This run uses the ASAP7 PDK with modified .lib files. The gates' delay, capacitance and power values were changed, so the results differ from those of the original ASAP7. The other PDK files (.lef, .gds, wire RC) are unchanged.

<file path="src/rtl/carregador_instrucoes.sv">
// Boot loader: copies quantidade words from the HD read port into instruction memory, holding stall_cpu high meanwhile.
// Optional running checksum of the written words is enabled by defining CARREGADOR_CHECKSUM_EN.
module carregador_instrucoes #(
  parameter int DATA_W    = 32,
  parameter int MEM_DEPTH = 64,
  parameter int ADDR_W    = 6,
  parameter int TIMEOUT   = 255
) (
  input  logic              clk,
  input  logic              rst,
  input  logic              inicio,
  input  logic [31:0]       end_hd,
  input  logic [ADDR_W-1:0] end_base,
  input  logic [ADDR_W:0]   quantidade,
  output logic              hd_req,
  output logic [31:0]       hd_end,
  input  logic              hd_ack,
  input  logic [DATA_W-1:0] hd_dado,
  output logic              im_we,
  output logic [ADDR_W-1:0] im_end,
  output logic [DATA_W-1:0] im_dado,
  output logic              stall_cpu,
  output logic              ocupado,
  output logic              pronto,
  output logic              erro,
  output logic [DATA_W-1:0] checksum
);

  typedef enum logic [2:0] {OCIOSO, PEDE, ESCREVE, FIM, ERRO} estado_t;

  localparam logic [7:0]        ESPERA_MAX = 8'(TIMEOUT - 1);
  localparam logic [ADDR_W+1:0] LIMITE     = (ADDR_W+2)'(MEM_DEPTH);

  estado_t           r_estado, w_prox;
  logic [31:0]       r_end_hd;
  logic [ADDR_W-1:0] r_end_im;
  logic [ADDR_W:0]   r_restante;
  logic [7:0]        r_espera;
  logic [DATA_W-1:0] r_dado;
  logic              r_ocupado, r_pronto, r_erro;
  logic              w_aceita;
  logic [ADDR_W+1:0] w_fim_bloco;
  logic              w_fora;
  logic              w_ultimo;

  // A new start is only taken once the previous run has fully retired, including its pronto cycle.
  assign w_aceita    = (r_estado == OCIOSO) && !r_ocupado && inicio;
  assign w_fim_bloco = {2'b00, end_base} + {1'b0, quantidade};
  assign w_fora      = w_fim_bloco > LIMITE;
  assign w_ultimo    = (r_restante == (ADDR_W+1)'(1));

  always_comb begin
    w_prox = r_estado;
    case (r_estado)
      OCIOSO: begin
        if (w_aceita) begin
          if (quantidade == '0)
            w_prox = FIM;
          else if (w_fora)
            w_prox = ERRO;
          else
            w_prox = PEDE;
        end
      end
      PEDE: begin
        if (hd_ack)
          w_prox = ESCREVE;
        else if (r_espera == ESPERA_MAX)
          w_prox = ERRO;
      end
      ESCREVE: w_prox = w_ultimo ? FIM : PEDE;
      FIM:     w_prox = OCIOSO;
      ERRO:    w_prox = OCIOSO;
      default: w_prox = OCIOSO;
    endcase
  end

  always_ff @(posedge clk or posedge rst) begin
    if (rst) begin
      r_estado   <= OCIOSO;
      r_end_hd   <= '0;
      r_end_im   <= '0;
      r_restante <= '0;
      r_espera   <= '0;
      r_dado     <= '0;
      r_ocupado  <= 1'b0;
      r_pronto   <= 1'b0;
      r_erro     <= 1'b0;
    end else begin
      r_estado <= w_prox;
      r_pronto <= (r_estado == FIM) || (r_estado == ERRO);
      if (w_aceita) begin
        r_end_hd   <= end_hd;
        r_end_im   <= end_base;
        r_restante <= quantidade;
        r_espera   <= '0;
        r_erro     <= 1'b0;
        r_ocupado  <= 1'b1;
      end else if (r_pronto) begin
        r_ocupado <= 1'b0;
      end
      case (r_estado)
        PEDE: begin
          if (hd_ack)
            r_dado <= hd_dado;
          else
            r_espera <= r_espera + 8'd1;
        end
        ESCREVE: begin
          // Addresses stop on the last word so im_end never steps past the block end.
          if (!w_ultimo) begin
            r_end_hd <= r_end_hd + 32'd1;
            r_end_im <= r_end_im + ADDR_W'(1);
          end
          r_restante <= r_restante - (ADDR_W+1)'(1);
          r_espera   <= '0;
        end
        ERRO:    r_erro <= 1'b1;
        default: ;
      endcase
    end
  end

`ifdef CARREGADOR_CHECKSUM_EN
  logic [DATA_W-1:0] r_checksum;

  always_ff @(posedge clk or posedge rst) begin
    if (rst)
      r_checksum <= '0;
    else if (w_aceita)
      r_checksum <= '0;
    else if (r_estado == ESCREVE)
      r_checksum <= r_checksum + r_dado;
  end

  assign checksum = r_checksum;
`else
  assign checksum = '0;
`endif

  assign hd_req    = (r_estado == PEDE);
  assign hd_end    = r_end_hd;
  assign im_we     = (r_estado == ESCREVE);
  assign im_end    = r_end_im;
  assign im_dado   = r_dado;
  assign stall_cpu = r_ocupado;
  assign ocupado   = r_ocupado;
  assign pronto    = r_pronto;
  assign erro      = r_erro;

endmodule
</file>
<file path="config.mk">
export PLATFORM = asap7
export DESIGN_NAME = carregador_instrucoes
export DESIGN_NICKNAME = d
export VERILOG_FILES = /design/src/rtl/carregador_instrucoes.sv
export SDC_FILE = /design/constraint.sdc
export NUM_CORES = 1
export LEC_CHECK = 0
export BC_NLDM_LIB_FILES = /design/modified/asap7sc7p5t_AO_RVT_FF_nldm_211120.lib /design/modified/asap7sc7p5t_INVBUF_RVT_FF_nldm_220122.lib /design/modified/asap7sc7p5t_OA_RVT_FF_nldm_211120.lib /design/modified/asap7sc7p5t_SIMPLE_RVT_FF_nldm_211120.lib /design/modified/asap7sc7p5t_SEQ_RVT_FF_nldm_220123.lib
export BUFFER_PORTS_ARGS = -buffer_cell BUFx2_ASAP7_75t_R
export CAP_MARGIN = 20
export CELL_PAD_IN_SITES_DETAIL_PLACEMENT = 2
export CELL_PAD_IN_SITES_GLOBAL_PLACEMENT = 2
export CORE_MARGIN = 1.2
export CORE_UTILIZATION = 35
export CORNER = BC
export DETAILED_ROUTE_END_ITERATION = 10
export GPL_TIMING_DRIVEN = 0
export PLACE_DENSITY = 0.93
export SLEW_MARGIN = 20
export SYNTH_ARGS = -nofsm -noshare
export SYNTH_HDL_FRONTEND = slang
export SYNTH_SLANG_ARGS = --single-unit
</file>
<file path="constraint.sdc">
# times in ps, capacitances in fF
create_clock -name clk -period 250 [get_ports clk]
set_input_delay 25 -clock clk [delete_from_list [all_inputs] [get_ports clk]]
set_output_delay 25 -clock clk [all_outputs]
set_load 1 [all_outputs]
</file>
<file path="asap7_excerpts/config.mk">
# From asap7/config.mk (excerpt)
# The design's config.mk overrides what is set with ?=.
export DONT_USE_CELLS          = *x1p*_ASAP7* *xp*_ASAP7*
export DONT_USE_CELLS          += SDF* ICG*
export PLACE_DENSITY ?= 0.60
export MIN_ROUTING_LAYER       ?= M2
export MIN_CLK_ROUTING_LAYER   ?= M4
export MAX_ROUTING_LAYER       ?= M7
</file>
<file path="asap7_excerpts/tech.lef">
# From asap7/lef/asap7_tech_1x_201209.lef (excerpt)
LAYER M2
  TYPE ROUTING ;
  DIRECTION HORIZONTAL ;
  WIDTH 0.018 ;
  PITCH 0.045 0.036 ;
END M2
LAYER M3
  TYPE ROUTING ;
  DIRECTION VERTICAL ;
  PITCH 0.036 ;
  WIDTH 0.018 ;
END M3
LAYER M4
  TYPE ROUTING ;
  DIRECTION HORIZONTAL ;
  PITCH 0.048 ;
  WIDTH 0.024 ;
END M4
LAYER M5
  TYPE ROUTING ;
  DIRECTION VERTICAL ;
  PITCH 0.048 ;
  WIDTH 0.024 ;
END M5
LAYER M6
  TYPE ROUTING ;
  DIRECTION HORIZONTAL ;
  PITCH 0.064 ;
  WIDTH 0.032 ;
END M6
LAYER M7
  TYPE ROUTING ;
  DIRECTION VERTICAL ;
  PITCH 0.064 ;
  WIDTH 0.032 ;
  TYPE ROUTING ;
  DIRECTION VERTICAL ;
END M7
# From asap7/lef/asap7sc7p5t_28_R_1x_220121a.lef (excerpt)
SITE asap7sc7p5t
  CLASS CORE ;
  SIZE 0.054 BY 0.270 ;
END asap7sc7p5t
</file>
<file path="asap7_excerpts/setRC.tcl">
# From asap7/setRC.tcl (excerpt)
# kohm/um and fF/um, for estimates until the routed wires are extracted.
set_layer_rc -layer M2 -resistance 4.62311E-02 -capacitance 1.84542E-01
set_layer_rc -layer M3 -resistance 3.63251E-02 -capacitance 1.53955E-01
set_layer_rc -layer M4 -resistance 2.03083E-02 -capacitance 1.89434E-01
set_layer_rc -layer M5 -resistance 1.93005E-02 -capacitance 1.71593E-01
set_layer_rc -layer M6 -resistance 1.18619E-02 -capacitance 1.76146E-01
set_layer_rc -layer M7 -resistance 1.25311E-02 -capacitance 1.47030E-01
set_wire_rc -signal -resistance 3.23151E-02 -capacitance 1.73323E-01
set_wire_rc -clock -resistance 5.13971E-02 -capacitance 1.44549E-01
</file>
<file path="asap7_excerpts/modified/cells.lib">
/* Modified .lib (not the original ASAP7 values) */
/* An excerpt, not the whole library; the values are the modified ones that the flow read. Cells:
   for some kinds of gate, the type with the most instances after synthesis of the first run. It
   also covers part of the worst setup path after layout of the first run. Delay tables are given
   for some arcs of that path, cut to the rows and columns near its slews and loads. Where several
   tables fit an arc's edges, the slowest sets its delay; tables that set no delay on this path are
   left out. The other tables are samples, cut to their first index points. Units and nominal
   conditions, the same in each file, are given once. Everything else is left out. */
/* /design/modified/asap7sc7p5t_AO_RVT_FF_nldm_211120.lib (modified) */
library (asap7sc7p5t_AO_RVT_FF_nldm_211120) {
  delay_model : table_lookup;
  capacitive_load_unit (1,ff);
  leakage_power_unit : "1pW";
  time_unit : "1ps";
  voltage_unit : "1V";
  input_threshold_pct_fall : 50;
  input_threshold_pct_rise : 50;
  nom_voltage : 0.77;
  output_threshold_pct_fall : 50;
  output_threshold_pct_rise : 50;
  slew_lower_threshold_pct_fall : 10;
  slew_lower_threshold_pct_rise : 10;
  slew_upper_threshold_pct_fall : 90;
  slew_upper_threshold_pct_rise : 90;
  lu_table_template (delay_template_7x7_x1) {
    variable_1 : input_net_transition;
    variable_2 : total_output_net_capacitance;
  }
  power_lut_template (power_template_7x7_x1) {
    variable_1 : input_transition_time;
    variable_2 : total_output_net_capacitance;
  }
  cell (AO21x1_ASAP7_75t_R) {
    area : 0.08748;
    leakage_power () {
      value : 72.1733;
    }
    pin (Y) {
      direction : output;
      function : "(A1 * A2) + (B)";
      timing () {
        related_pin : "A1";
        timing_sense : positive_unate;
        timing_type : combinational;
        cell_fall (delay_template_7x7_x1) {
          index_1 ("10, 20");
          index_2 ("0.72, 1.44, 2.88");
          values ( \
            "15.1196, 17.215, 20.8514", \
            "17.8809, 19.9934, 23.6366" \
          );
        }
      }
      internal_power () {
        related_pin : "B";
        when : "(!A1 * !A2)";
        rise_power (power_template_7x7_x1) {
          index_1 ("5, 10");
          index_2 ("0.72, 1.44, 2.88");
          values ( \
            "0.127054, 0.133031, 0.138215", \
            "0.120954, 0.125872, 0.131237" \
          );
        }
      }
    }
    pin (A1) {
      direction : input;
      capacitance : 0.558007;
    }
    pin (A2) {
      direction : input;
      capacitance : 0.570756;
    }
    pin (B) {
      direction : input;
      capacitance : 0.571017;
    }
  }
}
/* /design/modified/asap7sc7p5t_INVBUF_RVT_FF_nldm_220122.lib (modified) */
library (asap7sc7p5t_INVBUF_RVT_FF_nldm_211120) {
  lu_table_template (delay_template_7x7_x1) {
    variable_1 : input_net_transition;
    variable_2 : total_output_net_capacitance;
  }
  power_lut_template (power_template_7x7_x1) {
    variable_1 : input_transition_time;
    variable_2 : total_output_net_capacitance;
  }
  cell (BUFx2_ASAP7_75t_R) {
    area : 0.0729;
    leakage_power () {
      value : 98.2858;
    }
    pin (Y) {
      direction : output;
      function : "A";
    }
    pin (A) {
      direction : input;
      capacitance : 0.513567;
    }
  }
  cell (BUFx3_ASAP7_75t_R) {
    area : 0.08748;
    pin (Y) {
      direction : output;
      function : "A";
      timing () {
        related_pin : "A";
        timing_sense : positive_unate;
        timing_type : combinational;
        cell_fall (delay_template_7x7_x1) {
          index_1 ("40, 80");
          index_2 ("5.76, 11.52, 23.04");
          values ( \
            "21.864, 25.986, 33.6516", \
            "27.5478, 31.7664, 39.491" \
          );
        }
      }
    }
    pin (A) {
      direction : input;
      capacitance : 0.617227;
    }
  }
  cell (INVx1_ASAP7_75t_R) {
    area : 0.04374;
    leakage_power () {
      value : 46.9673;
    }
    pin (Y) {
      direction : output;
      function : "!A";
      timing () {
        related_pin : "A";
        timing_sense : negative_unate;
        timing_type : combinational;
        cell_rise (delay_template_7x7_x1) {
          index_1 ("5, 10, 20");
          index_2 ("0.72, 1.44, 2.88");
          values ( \
            "3.34624, 4.6186, 7.11009", \
            "4.2985, 5.70207, 8.18233", \
            "5.64612, 7.51049, 10.4483" \
          );
        }
      }
      internal_power () {
        related_pin : "A";
        rise_power (power_template_7x7_x1) {
          index_1 ("5, 10, 20");
          index_2 ("0.72, 1.44");
          values ( \
            "0.160797, 0.165606", \
            "0.15482, 0.157715", \
            "0.156908, 0.158039" \
          );
        }
      }
    }
    pin (A) {
      direction : input;
      capacitance : 0.772599;
    }
  }
}
/* /design/modified/asap7sc7p5t_OA_RVT_FF_nldm_211120.lib (modified) */
library (asap7sc7p5t_OA_RVT_FF_nldm_211120) {
  lu_table_template (delay_template_7x7_x1) {
    variable_1 : input_net_transition;
    variable_2 : total_output_net_capacitance;
  }
  cell (OA211x2_ASAP7_75t_R) {
    area : 0.11664;
    pin (Y) {
      direction : output;
      function : "(A1 * B * C) + (A2 * B * C)";
      timing () {
        related_pin : "B";
        timing_sense : positive_unate;
        timing_type : combinational;
        when : "(A1 * !A2 * C)";
        cell_rise (delay_template_7x7_x1) {
          index_1 ("5, 10, 20");
          index_2 ("1.44, 2.88, 5.76");
          values ( \
            "16.7877, 19.2016, 23.214", \
            "17.6439, 20.0571, 24.0713", \
            "19.4374, 21.851, 25.8618" \
          );
        }
      }
    }
    pin (A1) {
      direction : input;
      capacitance : 0.487049;
    }
    pin (A2) {
      direction : input;
      capacitance : 0.513377;
    }
    pin (B) {
      direction : input;
      capacitance : 0.393315;
    }
    pin (C) {
      direction : input;
      capacitance : 0.402535;
    }
  }
  cell (OA21x2_ASAP7_75t_R) {
    area : 0.10206;
    leakage_power () {
      value : 170.486;
    }
    pin (Y) {
      direction : output;
      function : "(A1 * B) + (A2 * B)";
    }
    pin (A1) {
      direction : input;
      capacitance : 0.556521;
    }
    pin (A2) {
      direction : input;
      capacitance : 0.583641;
    }
    pin (B) {
      direction : input;
      capacitance : 0.572689;
    }
  }
}
/* /design/modified/asap7sc7p5t_SIMPLE_RVT_FF_nldm_211120.lib (modified) */
library (asap7sc7p5t_SIMPLE_RVT_FF_nldm_250407) {
  lu_table_template (delay_template_7x7) {
    variable_1 : input_net_transition;
    variable_2 : total_output_net_capacitance;
  }
  cell (AND3x1_ASAP7_75t_R) {
    area : 0.08748;
    cell_leakage_power : 56.0996;
    leakage_power () {
      value : 56.0996;
    }
    pin (Y) {
      direction : output;
      function : "(A * B * C)";
    }
    pin (A) {
      direction : input;
      capacitance : 0.764387;
    }
    pin (B) {
      direction : input;
      capacitance : 0.716563;
    }
    pin (C) {
      direction : input;
      capacitance : 0.755138;
    }
  }
  cell (AND4x1_ASAP7_75t_R) {
    area : 0.10206;
    pin (Y) {
      direction : output;
      function : "(A * B * C * D)";
      timing () {
        related_pin : "D";
        timing_sense : positive_unate;
        timing_type : combinational;
        cell_rise (delay_template_7x7) {
          index_1 ("20, 40");
          index_2 ("0.72, 1.44, 2.88");
          values ( \
            "24.5684, 27.6254, 32.7476", \
            "26.0906, 29.2234, 34.43" \
          );
        }
      }
    }
    pin (A) {
      direction : input;
      capacitance : 0.76938;
    }
    pin (B) {
      direction : input;
      capacitance : 0.718215;
    }
    pin (C) {
      direction : input;
      capacitance : 0.71617;
    }
    pin (D) {
      direction : input;
      capacitance : 0.737166;
    }
  }
  cell (MAJx2_ASAP7_75t_R) {
    area : 0.13122;
    cell_leakage_power : 156.212;
    leakage_power () {
      value : 156.212;
    }
    pin (Y) {
      direction : output;
      function : "(A * B) + (A * C) + (B * C)";
      timing () {
        related_pin : "A";
        timing_sense : positive_unate;
        timing_type : combinational;
        cell_rise (delay_template_7x7) {
          index_1 ("5, 10, 20");
          index_2 ("1.44, 2.88, 5.76");
          values ( \
            "15.7411, 18.1764, 22.3426", \
            "17.1091, 19.5407, 23.6967", \
            "19.8154, 22.2397, 26.3861" \
          );
        }
      }
    }
    pin (A) {
      direction : input;
      capacitance : 0.541273;
    }
    pin (B) {
      direction : input;
      capacitance : 1.02557;
    }
    pin (C) {
      direction : input;
      capacitance : 0.883189;
    }
  }
  cell (NAND2x1_ASAP7_75t_R) {
    area : 0.08748;
    cell_leakage_power : 94.1994;
    leakage_power () {
      value : 94.1994;
    }
    pin (Y) {
      direction : output;
      function : "(!A) + (!B)";
      timing () {
        related_pin : "B";
        timing_sense : negative_unate;
        timing_type : combinational;
        cell_rise (delay_template_7x7) {
          index_1 ("10, 20");
          index_2 ("0.72, 1.44, 2.88");
          values ( \
            "6.00898, 7.63562, 10.6955", \
            "7.73557, 9.8868, 13.2939" \
          );
        }
      }
    }
    pin (A) {
      direction : input;
      capacitance : 0.884764;
    }
    pin (B) {
      direction : input;
      capacitance : 0.886051;
    }
  }
  cell (NOR2x1_ASAP7_75t_R) {
    area : 0.08748;
    cell_leakage_power : 41.7443;
    leakage_power () {
      value : 41.7443;
    }
    pin (Y) {
      direction : output;
      function : "(!A * !B)";
      timing () {
        related_pin : "B";
        timing_sense : negative_unate;
        timing_type : combinational;
        cell_fall (delay_template_7x7) {
          index_1 ("10, 20, 40, 80");
          index_2 ("5.76, 11.52");
          values ( \
            "21.5117, 36.3881", \
            "24.9875, 39.9175", \
            "31.6951, 47.0421", \
            "41.2715, 60.4483" \
          );
        }
      }
    }
    pin (A) {
      direction : input;
      capacitance : 1.29643;
    }
    pin (B) {
      direction : input;
      capacitance : 1.31399;
    }
  }
  cell (OR3x1_ASAP7_75t_R) {
    area : 0.08748;
    cell_leakage_power : 89.5522;
    leakage_power () {
      value : 89.5522;
    }
    pin (Y) {
      direction : output;
      function : "(A) + (B) + (C)";
      timing () {
        related_pin : "A";
        timing_sense : positive_unate;
        timing_type : combinational;
        cell_rise (delay_template_7x7) {
          index_1 ("5, 10, 20");
          index_2 ("0.72, 1.44");
          values ( \
            "6.29088, 7.60164", \
            "7.17709, 8.4895", \
            "8.38757, 9.71888" \
          );
        }
      }
    }
    pin (A) {
      direction : input;
      capacitance : 0.673306;
    }
    pin (B) {
      direction : input;
      capacitance : 0.631583;
    }
    pin (C) {
      direction : input;
      capacitance : 0.665656;
    }
  }
  cell (TIEHIx1_ASAP7_75t_R) {
    area : 0.04374;
    cell_leakage_power : 0.908088;
    leakage_power () {
      value : 0.908088;
    }
    pin (H) {
      direction : output;
      function : "1";
    }
  }
  cell (XNOR2x2_ASAP7_75t_R) {
    area : 0.16038;
    cell_leakage_power : 120.405;
    leakage_power () {
      value : 120.405;
    }
    pin (Y) {
      direction : output;
      function : "(A * B) + (!A * !B)";
      timing () {
        related_pin : "A";
        timing_sense : non_unate;
        timing_type : combinational;
        cell_rise (delay_template_7x7) {
          index_1 ("5, 10, 20");
          index_2 ("1.44, 2.88");
          values ( \
            "13.6853, 15.1818", \
            "14.4479, 15.9479", \
            "15.7825, 17.2806" \
          );
        }
      }
    }
    pin (A) {
      direction : input;
      capacitance : 1.03895;
    }
    pin (B) {
      direction : input;
      capacitance : 0.973766;
    }
  }
}
/* /design/modified/asap7sc7p5t_SEQ_RVT_FF_nldm_220123.lib (modified) */
library (asap7sc7p5t_SEQ_RVT_FF_nldm_220123) {
  lu_table_template (delay_template_7x7) {
    variable_1 : input_net_transition;
    variable_2 : total_output_net_capacitance;
  }
  power_lut_template (passive_power_template_7x1) {
    variable_1 : input_transition_time;
  }
  cell (DFFASRHQNx1_ASAP7_75t_R) {
    area : 0.37908;
    leakage_power () {
      value : 247.872;
    }
    pin (QN) {
      direction : output;
      function : "IQN";
      timing () {
        related_pin : "CLK";
        timing_sense : non_unate;
        timing_type : rising_edge;
        cell_rise (delay_template_7x7) {
          index_1 ("10, 20, 40");
          index_2 ("2.88, 5.76");
          values ( \
            "28.7, 34.5056", \
            "30.3247, 36.1321", \
            "32.6816, 38.4886" \
          );
        }
      }
    }
    pin (CLK) {
      direction : input;
      capacitance : 0.543404;
      internal_power () {
        when : "(!D * !RESETN * !SETN * !QN)";
        rise_power (passive_power_template_7x1) {
          index_1 ("5, 10, 20");
          values ( \
            "0.32781, 0.323067, 0.318473" \
          );
        }
      }
    }
    pin (D) {
      direction : input;
      capacitance : 0.673303;
    }
    pin (RESETN) {
      direction : input;
      capacitance : 0.867142;
    }
    pin (SETN) {
      direction : input;
      capacitance : 1.25762;
    }
    ff (IQN,IQNN) {
      clear : "!SETN";
      clocked_on : "CLK";
      next_state : "!D";
      preset : "!RESETN";
    }
  }
}
</file>
(results with the modified .lib)
# Word level (Yosys, flattened, before mapping)

Index checks and enable logic that the tools add are counted.

Bits of input ports: 81
Bits in registers: 91
Output and inout port bits: 108

Order comparisons: 1
Reduce and logical (&&, ||, !) cells: 11
Mux-type cells: 22
Equal/unequal tests: 8
Add/subtract/negate cells: 5

Operator list:

| cell                  | number |
|---|---|
| $mux 32               | 3 |
| $add 32x1->32 const B | 1 |
| $mux 6                | 3 |
| $mux 8                | 2 |
| $pmux 8 s2            | 1 |
| $mux 3                | 5 |
| $mux 7                | 2 |
| $pmux 3 s3            | 1 |
| $add 6x7->8           | 1 |
| $add 8x1->8 const B   | 1 |
| $eq 8x8->1 const B    | 1 |
| $gt 8x7->1 const B    | 1 |
| $eq 7x1->1 const B    | 1 |
| $logic_not 7->1       | 1 |
| $sub 7x1->7 const B   | 1 |
| $add 6x1->6 const B   | 1 |
| $eq 3x2->1 const B    | 2 |
| $reduce_bool 2->1     | 3 |
| $mux 1                | 4 |
| $reduce_and 2->1      | 2 |
| $eq 3x1->1 const B    | 1 |
| $eq 3x3->1 const B    | 1 |
| $logic_not 3->1       | 1 |
| $ne 3x1->1 const B    | 1 |
| 5 further kinds       | 6 |

# Depth between registers and ports, before layout

Gate-level depths: netlist of the first run.

Depth after elaboration: 6
Mapped depth: 10

# Worst setup path after synthesis of the first run

Ideal clock, no wire load.

Kind: reg-to-reg
Start: register r_restante[5]
End: register r_end_hd[13], in the netlist hd_end[13]
Setup time: 8.8 ps
Buffers on the path: 1
Cell stages (with the launch flop): 8
Arrival: 171.2 ps
Clock period less this slack: 180.0 ps
Path slack: 70.0 ps
Cell sequence: DFFASRHQNx1 > AND4x1 > AND4x1 > NOR2x1 > BUFx3 > AO21x1 > NAND2x1 > OA211x2

Longest elaborated chain between the ends: 3

RTL lines:

| what                   | RTL line | RTL |
|---|---|---|
| from (decl)            | 37       | `logic [ADDR_W:0] r_restante;` |
| from (signal assigned) | 95       | `r_restante <= quantidade;` |
| from (signal assigned) | 115      | `r_restante <= r_restante - (ADDR_W+1)'(1);` |
| $eq 7x1->1             | 50       | `assign w_ultimo = (r_restante == (ADDR_W+1)'(1));` |
| $mux 32                | 111      | `if (!w_ultimo) begin` |
| $mux 32                | 102      | `case (r_estado)` |
| to (signal assigned)   | 93       | `r_end_hd <= end_hd;` |
| to (signal assigned)   | 112      | `r_end_hd <= r_end_hd + 32'd1;` |
| to (decl)              | 35       | `logic [31:0] r_end_hd;` |

Every way passes these cells.
A chain may end at the register's enable or synchronous reset.

# Worst setup path after layout of the first run

Ends and elaborated chain as after synthesis.

# Cells and area after synthesis of the first run, for the excerpt's cell types

Cells by type:

| cell             | number | area of all instances (µm²) |
|---|---|---|
| INVx1            | 109    | 4.768 |
| DFFASRHQNx1      | 91     | 34.496 |
| AO21x1           | 89     | 7.786 |
| BUFx2            | 61     | 4.447 |
| OA21x2           | 42     | 4.287 |
| OR3x1            | 23     | 2.012 |
| NOR2x1           | 18     | 1.575 |
| NAND2x1          | 13     | 1.137 |
| AND3x1           | 10     | 0.875 |
| AND4x1           | 7      | 0.714 |
| XNOR2x2          | 6      | 0.962 |
| OA211x2          | 5      | 0.583 |
| MAJx2            | 4      | 0.525 |
| BUFx3            | 2      | 0.175 |
| TIEHIx1          | 1      | 0.044 |
| other types (23) | 118    | 13.778 |
| all cells        | 599    | 78.163 |

# Slew, load and delay along the final worst setup path of the first run

Loads are pin plus wire capacitance. Wire resistance can move a delay away from a plain table lookup.

Kind: reg-to-reg
Launch clock arrival: 40.9 ps

Arc by arc:

| cell        | arc       | edge in and out | input wire delay (ps) | slew at the input (ps) | load (fF) | cell delay (ps) | output arrival (ps) |
|---|---|---|---|---|---|---|---|
| DFFASRHQNx1 | CLK to QN | rise to rise    | 0.0                   | 19.1                   | 4.24      | 32.7            | 73.6 |
| AND4x1      | D to Y    | rise to rise    | 0.5                   | 22.1                   | 2.16      | 30.2            | 104.3 |
| AND4x1      | D to Y    | rise to rise    | 0.3                   | 20.4                   | 2.79      | 32.3            | 136.9 |
| NOR2x1      | B to Y    | rise to fall    | 0.3                   | 24.2                   | 7.22      | 29.8            | 166.9 |
| BUFx3       | A to Y    | fall to fall    | 0.4                   | 47.7                   | 8.59      | 24.5            | 191.8 |
| AO21x1      | A1 to Y   | fall to fall    | 1.0                   | 16.8                   | 1.67      | 19.6            | 212.5 |
| NAND2x1     | B to Y    | fall to rise    | 0.1                   | 11.6                   | 0.53      | 5.8             | 218.4 |
| OA211x2     | B to Y    | rise to rise    | 0.0                   | 8.5                    | 0.89      | 16.5            | 234.9 |

Arrival: 235.0 ps
Required time: 282.5 ps
Path slack: 47.5 ps

(results with the modified .lib)
==> results.ini, run 1 <==
[floorplanning]
die-width_um=17.34
die_area_sq_um=300.8
fp-row-count=54
die_h_um=17.34
io_pins=189
core_sq_um=216.5
initial_core_util_pct=36.10

[synth]
syn_avg_cell_area_sq_um=0.1305
yosys-top-cells-area=DFFASRHQNx1 (44%), AO21x1 (10%), INVx1 (6.1%)
synth_area_sq_um=78.16
synth_seq_cells=91
syn-instance-count=599
synthArstFlopShare_pct=100.0
synth_area_leader_cell=DFFASRHQNx1
synth_ff_type=DFFASRHQNx1
yosysUniqueCellTypes=38
ys_warn_count=1
synth_top_area_share_pct=44.13
synth_sequential_area_ratio_pct=44.13

[grt]
grt_overflow=0
grt_pass1_vias=6798
grt_max_degree=40
track_usage_pct=9.957
grt_pass1_wl_um=3822

[layout]
antenna_cells=0
fill_cells=1534
mostFrequentLayoutCell=BUFx2
area.growth.synth_to_final_pct=31.41
final_cell_mix=BUFx2 (252), INVx1 (108), DFFASRHQNx1 (91), TIEHIx1 (91), AO21x1 (89)
drive_above_1_share_pct=39.50
nets=1005

[timing]
finalHoldViolations=0
slew_headroom_pct=76.06
tightest_slew_ps=76.62
fin_ws_ps=47.54
fmax_mhz=4939
fin_crit_ps=202.5
setup_viol=0
rsz0062_at_grt=false
finalClockSkew_ps=3.921
post-route-period-util_pct=80.98
whs_ps=1.960
fin_tns_setup_ps=0
slew_violations=0

[setup_path]
start_kind=flip-flop
critPathMaxFanout=10
critical_path_class=flip-flop to flip-flop
r2r_cells=7
end_kind=flip-flop
rr_startpoint=r_restante[5]$_DFFE_PP0P_
cp-startpoint=r_restante[5]$_DFFE_PP0P_
r2r_slack_ps=48
cp.arrival_ps=235
required_ps=283

[run]
drv_cap=0

[clock_tree]
htreeDepth=3
cts-resized-gates=0
cts_inserted_buffers=9
cts.sinks=91
root_buffer=BUFx4
clk_pin_slew_ps=19
clk_latency_ps=42
clk_path_buf_depth=2
cts_hold_buf=34
post-cts-setup-buffers=0
cts_tree=built

[run_status]
status=finished clean

[hold_path]
whs_path_depth=3
hold_start=quantidade[3]
hp-class=input port to flip-flop

[placed_design]
gp_congestion=0.5381
io_buffers=153
pre_cts_ws_ps=53.95
dp_hpwl_um=1828

[power]
power_density_nw_per_um2=28380
finalPower_w=0.002915
vdd_drop_max_v=0.006526
leakage_nw=57.80

[detailed_routing]
drt_first_pass_iters=4
ant_nets=0
wl_per_cell_um=2.441
drtIter0Drc=125
via_count=7075
drc_errors=0
vias_per_cell=6.823
routed_wl_um=2531

-- final timing paths --
path,end
setup reg to reg,hd_end[13]$_DFF_PP0_
max in group asynchronous,r_espera[2]$_DFF_PP0_
min in group asynchronous,hd_end[15]$_DFF_PP0_
hold reg to reg,r_restante[6]$_DFFE_PP0P_
hold / removal,r_restante[3]$_DFFE_PP0P_
setup / recovery,hd_end[13]$_DFF_PP0_
-- state kept, by name (all words and copies together), names as in the netlist --
register and cells:
pronto 1, ocupado 1, r_restante 7, erro 1, r_estado 3, hd_end 32, im_dado 32, im_end 6
r_espera 8
-- synthesized netlist by cell type (all sizes together), types with 5 or more instances --
cell / count
OA21: 42
BUF: 65
INV: 110
OR2: 17
OR4: 13
DFFASRHQN: 91
NOR2: 18
OAI21: 13
OA211: 5
AND2: 9
OR3: 23
AO221: 8
AND3: 12
XNOR2: 6
AO22: 8
AO21: 89
AND4: 7
NAND2: 13
AO32: 21
-- through the flow --
stage / area, sq um / cells / utilization [%]
2_1_floorplan: 83.46 / 720 / -
3_3_place_gp: 97.76 / 981 / 45.15
3_5_place_dp: 98.42 / 983 / 45.45
4_1_cts: 102.4 / 1033 / 47.31
5_1_grt: 102.7 / 1037 / 47.44
6_report: 102.7 / 1037 / 47.44
-- power by group --
group | total (W) | switching, W | internal [W]
registers | 0.00107 | 0.000206 | 0.000866
logic | 0.00152 | 0.000735 | 0.000782
clock network | 0.000326 | 0.000227 | 0.0000987
-- final cells by class --
class	instances	area (sq um)	share of cell area (%)
plain buffers	65	4.913	4.784
tie cells	123	5.380	5.238
clock buffers	9	0.9185	0.8943
repair buffers	193	14.57	14.18
clock inverters	7	0.6124	0.5962
flip-flops and latches	91	34.50	33.58
multi-input cells	331	33.83	32.93
inverters	110	4.855	4.727
well taps	108	3.149	3.066
-- routing by layer --
metal	GRT usage, %	vias up	wire [um]
M1	-	2533	-
M4	3.349	92	280
M3	20.12	503	1209
M7	0	-	0
M2	22.82	3947	961
M6	0	0	0
M5	2.290	0	79
-- cell families (layout without fill, tap and decap cells) --
kind of cell / count (synthesis) / after routing / synth area share (%)
AOI/OAI and AO/OA: 199 / 199 / 26.64
xor gates and xnor gates: 9 / 9 / 1.847
and+or+nand+nor: 119 / 119 / 14.12
buffers and inverters: 175 / 384 / 12.48
other: 2 / 123 / 0.1119
adders and majority gates: 4 / 4 / 0.6715
DFF: 91 / 91 / 44.13
-- worst max-delay path, stage by stage (launching register included) --
cell and delay [ps]:
DFFASRHQNx1 33, AND4x1 30, AND4x1 32, NOR2x1 30, BUFx3 24, AO21x1 20
NAND2x1 6, OA211x2 16
No activity file was read; power rests on OpenSTA's default activity.
==> run 2: changes to the inputs <==
- CORE_UTILIZATION: 35 -> 33
- PLACE_DENSITY: 0.93 -> 0.89
- clock period: 250 -> 190 ps (I/O delays scaled with it)
(results with the modified .lib)
==> run 2 against run 1 <==
  * Design area increased by 3.4%
  * Clock-buffer cell count rose by 1
  * Worst hold slack better by 0.30 ps
  * Maximum frequency grew 6.8%
  * Non-clock buffer count grew 39
  * First-iteration DRC count fell by 14%
  * Utilization shrank 1.6 points
  * Via count grew 3.1%
  * Sequential share of layout area down 1.1 points
  * Critical path depth rose by 2
  * Clock power rose by 29%
  * Combinational power grew 37%
  * Largest power group unchanged
  * Highest routed layer unchanged
==> results.ini, run 2 (synthesis gave the netlist of run 1 again) <==
[grt]
grt_max_degree=43  ; was 40
grt_overflow=0  ; unchanged
track_usage_pct=9.774  ; was 9.957%
grt_pass1_vias=6923  ; was 6,798
grt_pass1_wl_um=3975  ; was 3822 um

[layout]
drive_above_1_share_pct=42.56  ; was 39.50%
area.growth.synth_to_final_pct=35.87  ; was 31.41%
mostFrequentLayoutCell=BUFx2  ; unchanged
antenna_cells=0  ; unchanged
fin_cells=1080  ; was 1,037
nets=1044  ; was 1,005
final_cell_mix=BUFx2 (278), INVx1 (108), DFFASRHQNx1 (91), TIEHIx1 (91), AO21x1 (89)  ; was BUFx2 (252), INVx1 (108), DFFASRHQNx1 (91), TIEHIx1 (91), AO21x1 (89)

[floorplanning]
core_sq_um=231.9  ; was 216.5 sq um
die_area_sq_um=316.5  ; was 300.8 sq um
initial_core_util_pct=33.71  ; was 36.10%
die_h_um=17.79  ; was 17.34 um
io_pins=189  ; unchanged
fp-row-count=56  ; was 54
die-width_um=17.79  ; was 17.34 um

[placed_design]
placedCellCount=987  ; was 983
pre_cts_ws_ps=-7.482  ; was 53.95 ps
io_buffers=153  ; unchanged
dp_hpwl_um=1811  ; was 1828 um
gp_congestion=0.5360  ; was 0.5381

[power]
p_comb_share_pct=53.6  ; was 52.0%
power_frac_clock_pct=10.8  ; was 11.2%
p_int_w=0.002364  ; was 0.001747 W
p_seq_share_pct=35.6  ; was 36.8%
leakage_nw=60.63  ; was 57.80 nW
vdd_drop_max_v=0.008504  ; was 0.006526 V
p_sw_w=0.001534  ; was 0.001168 W
power_density_nw_per_um2=36710  ; was 28,380 nW/um^2
swShare_pct=39.35  ; was 40.07%

[setup_path]
critical_path_class=flip-flop to flip-flop  ; unchanged
start_kind=flip-flop  ; unchanged
end_kind=flip-flop  ; unchanged
cp.arrival_ps=228  ; was 235 ps
critPathMaxFanout=10  ; unchanged
required_ps=229  ; was 283 ps

[clock_tree]
root_buffer=BUFx4  ; unchanged
clk_pin_slew_ps=21  ; was 19 ps
cts.sinks=91  ; unchanged
cts_inserted_buffers=9  ; unchanged
htreeDepth=3  ; unchanged
clk_latency_ps=42  ; about the same
cts_tree=built  ; unchanged
clk_path_buf_depth=2  ; unchanged

[detailed_routing]
drc_errors=0  ; unchanged
vias_per_cell=6.751  ; was 6.823
via_count=7291  ; was 7,075
drtIter0Drc=107  ; was 125
routed_wl_um=2619  ; was 2531 um
wl_per_cell_um=2.425  ; was 2.441 um
ant_nets=0  ; unchanged
drt_first_pass_iters=3  ; was 4

[timing]
finalClockSkew_ps=4.023  ; was 3.921 ps
slew_headroom_pct=75.22  ; was 76.06%
fin_ws_ps=0.4124  ; was 47.54 ps
fin_crit_ps=189.6  ; was 202.5 ps
slew_violations=0  ; unchanged
finalHoldViolations=0  ; unchanged
tightest_slew_ps=79.30  ; was 76.62 ps
rsz0062_at_grt=true  ; was false
setup_viol=0  ; unchanged
fin_tns_setup_ps=0  ; unchanged
fmax_mhz=5275  ; was 4939 MHz
post-route-period-util_pct=99.78  ; was 80.98%

[hold_path]
hp-class=input port to flip-flop  ; unchanged

[run_status]
status=finished clean  ; unchanged

[run]
drv_cap=0  ; unchanged

run 2: path summary, 6_finish.rpt:
kind,start,end,slack (ps),depth (start not counted)
max in group asynchronous,rst,r_estado[2]$_DFFE_PP0P_,131,4
min in group asynchronous,rst,hd_end[15]$_DFF_PP0_,3,3
setup reg to reg,r_restante[3]$_DFFE_PP0P_,hd_end[13]$_DFF_PP0_,0.4,9
hold / removal,hd_dado[31],im_dado[31]$_DFFE_PP0P_,2,3
hold reg to reg,pronto$_DFF_PP0_,ocupado$_DFFE_PP0P_,29,1
setup / recovery,r_restante[3]$_DFFE_PP0P_,hd_end[13]$_DFF_PP0_,0.4,9
run 2: layout make-up:
class | count | area (sq um)
Timing Repair Buffer | 233 | 17.66
Buffer | 64 | 4.855
Tie cell | 123 | 5.380
Tap cell | 112 | 3.266
Clock inverter | 6 | 0.4666
Fill cell | 1637 | 125.7
Inverter | 110 | 4.855
Sequential cell | 91 | 34.50
Clock buffer | 10 | 1.064
Multi-Input combinational cell | 331 | 34.16
run 2: timing repair:
| action | in CTS | in global routing |
|---|---|---|
| pin swaps | 2 | 2 |
| setup buffers | 7 | 5 |
| setup endpoints to repair | 30 | 29 |
| hold buffers | 60 | 6 |
| endpoints found under the hold margin | 69 | 6 |
| gates resized for setup | 6 | 3 |
run 2: critical path: stages, from the launching register on:
cell,delay (ps)
DFFASRHQNx1,30
AND4x1,26
AND4x2,35
OR2x2,12
BUFx6f,12
AND2x4,17
BUFx6f,13
AO21x1,14
NAND2x1,5
OA211x2,20
run 2: per-stage QoR:
stage	util, %	hold WS [ps]	power, W	instance area, sq um
floorplan	-	25.28	0.002811	83.46
detailed placement	42.49	28.44	0.003374	98.53
global route	45.80	0.01050	0.004057	106.2
global placement	42.21	28.08	0.003337	97.88
finish	45.80	2.262	0.003898	106.2
CTS	45.40	0.02577	0.003857	105.3
run 2: routing by layer:
| metal | share of wire (%) | routed length [um] | global-route usage (%) |
|---|---|---|---|
| M7 | 0 | 0 | 0 |
| M6 | 0 | 0 | 0 |
| M5 | 3.7 | 96 | 2.547 |
| M4 | 9.9 | 258 | 3.288 |
| M3 | 48 | 1270 | 19.75 |
| M2 | 38 | 994 | 22.19 |
run 2: power groups by stage:
stage          Clock [W]  Combinational [W]  Sequential (W)
2_1_floorplan          0            0.00143         0.00139
3_3_place_gp           0            0.00192         0.00142
3_5_place_dp           0            0.00195         0.00142
4_1_cts         0.000430            0.00205         0.00138
5_1_grt         0.000449            0.00220         0.00141
6_report        0.000422            0.00209         0.00139
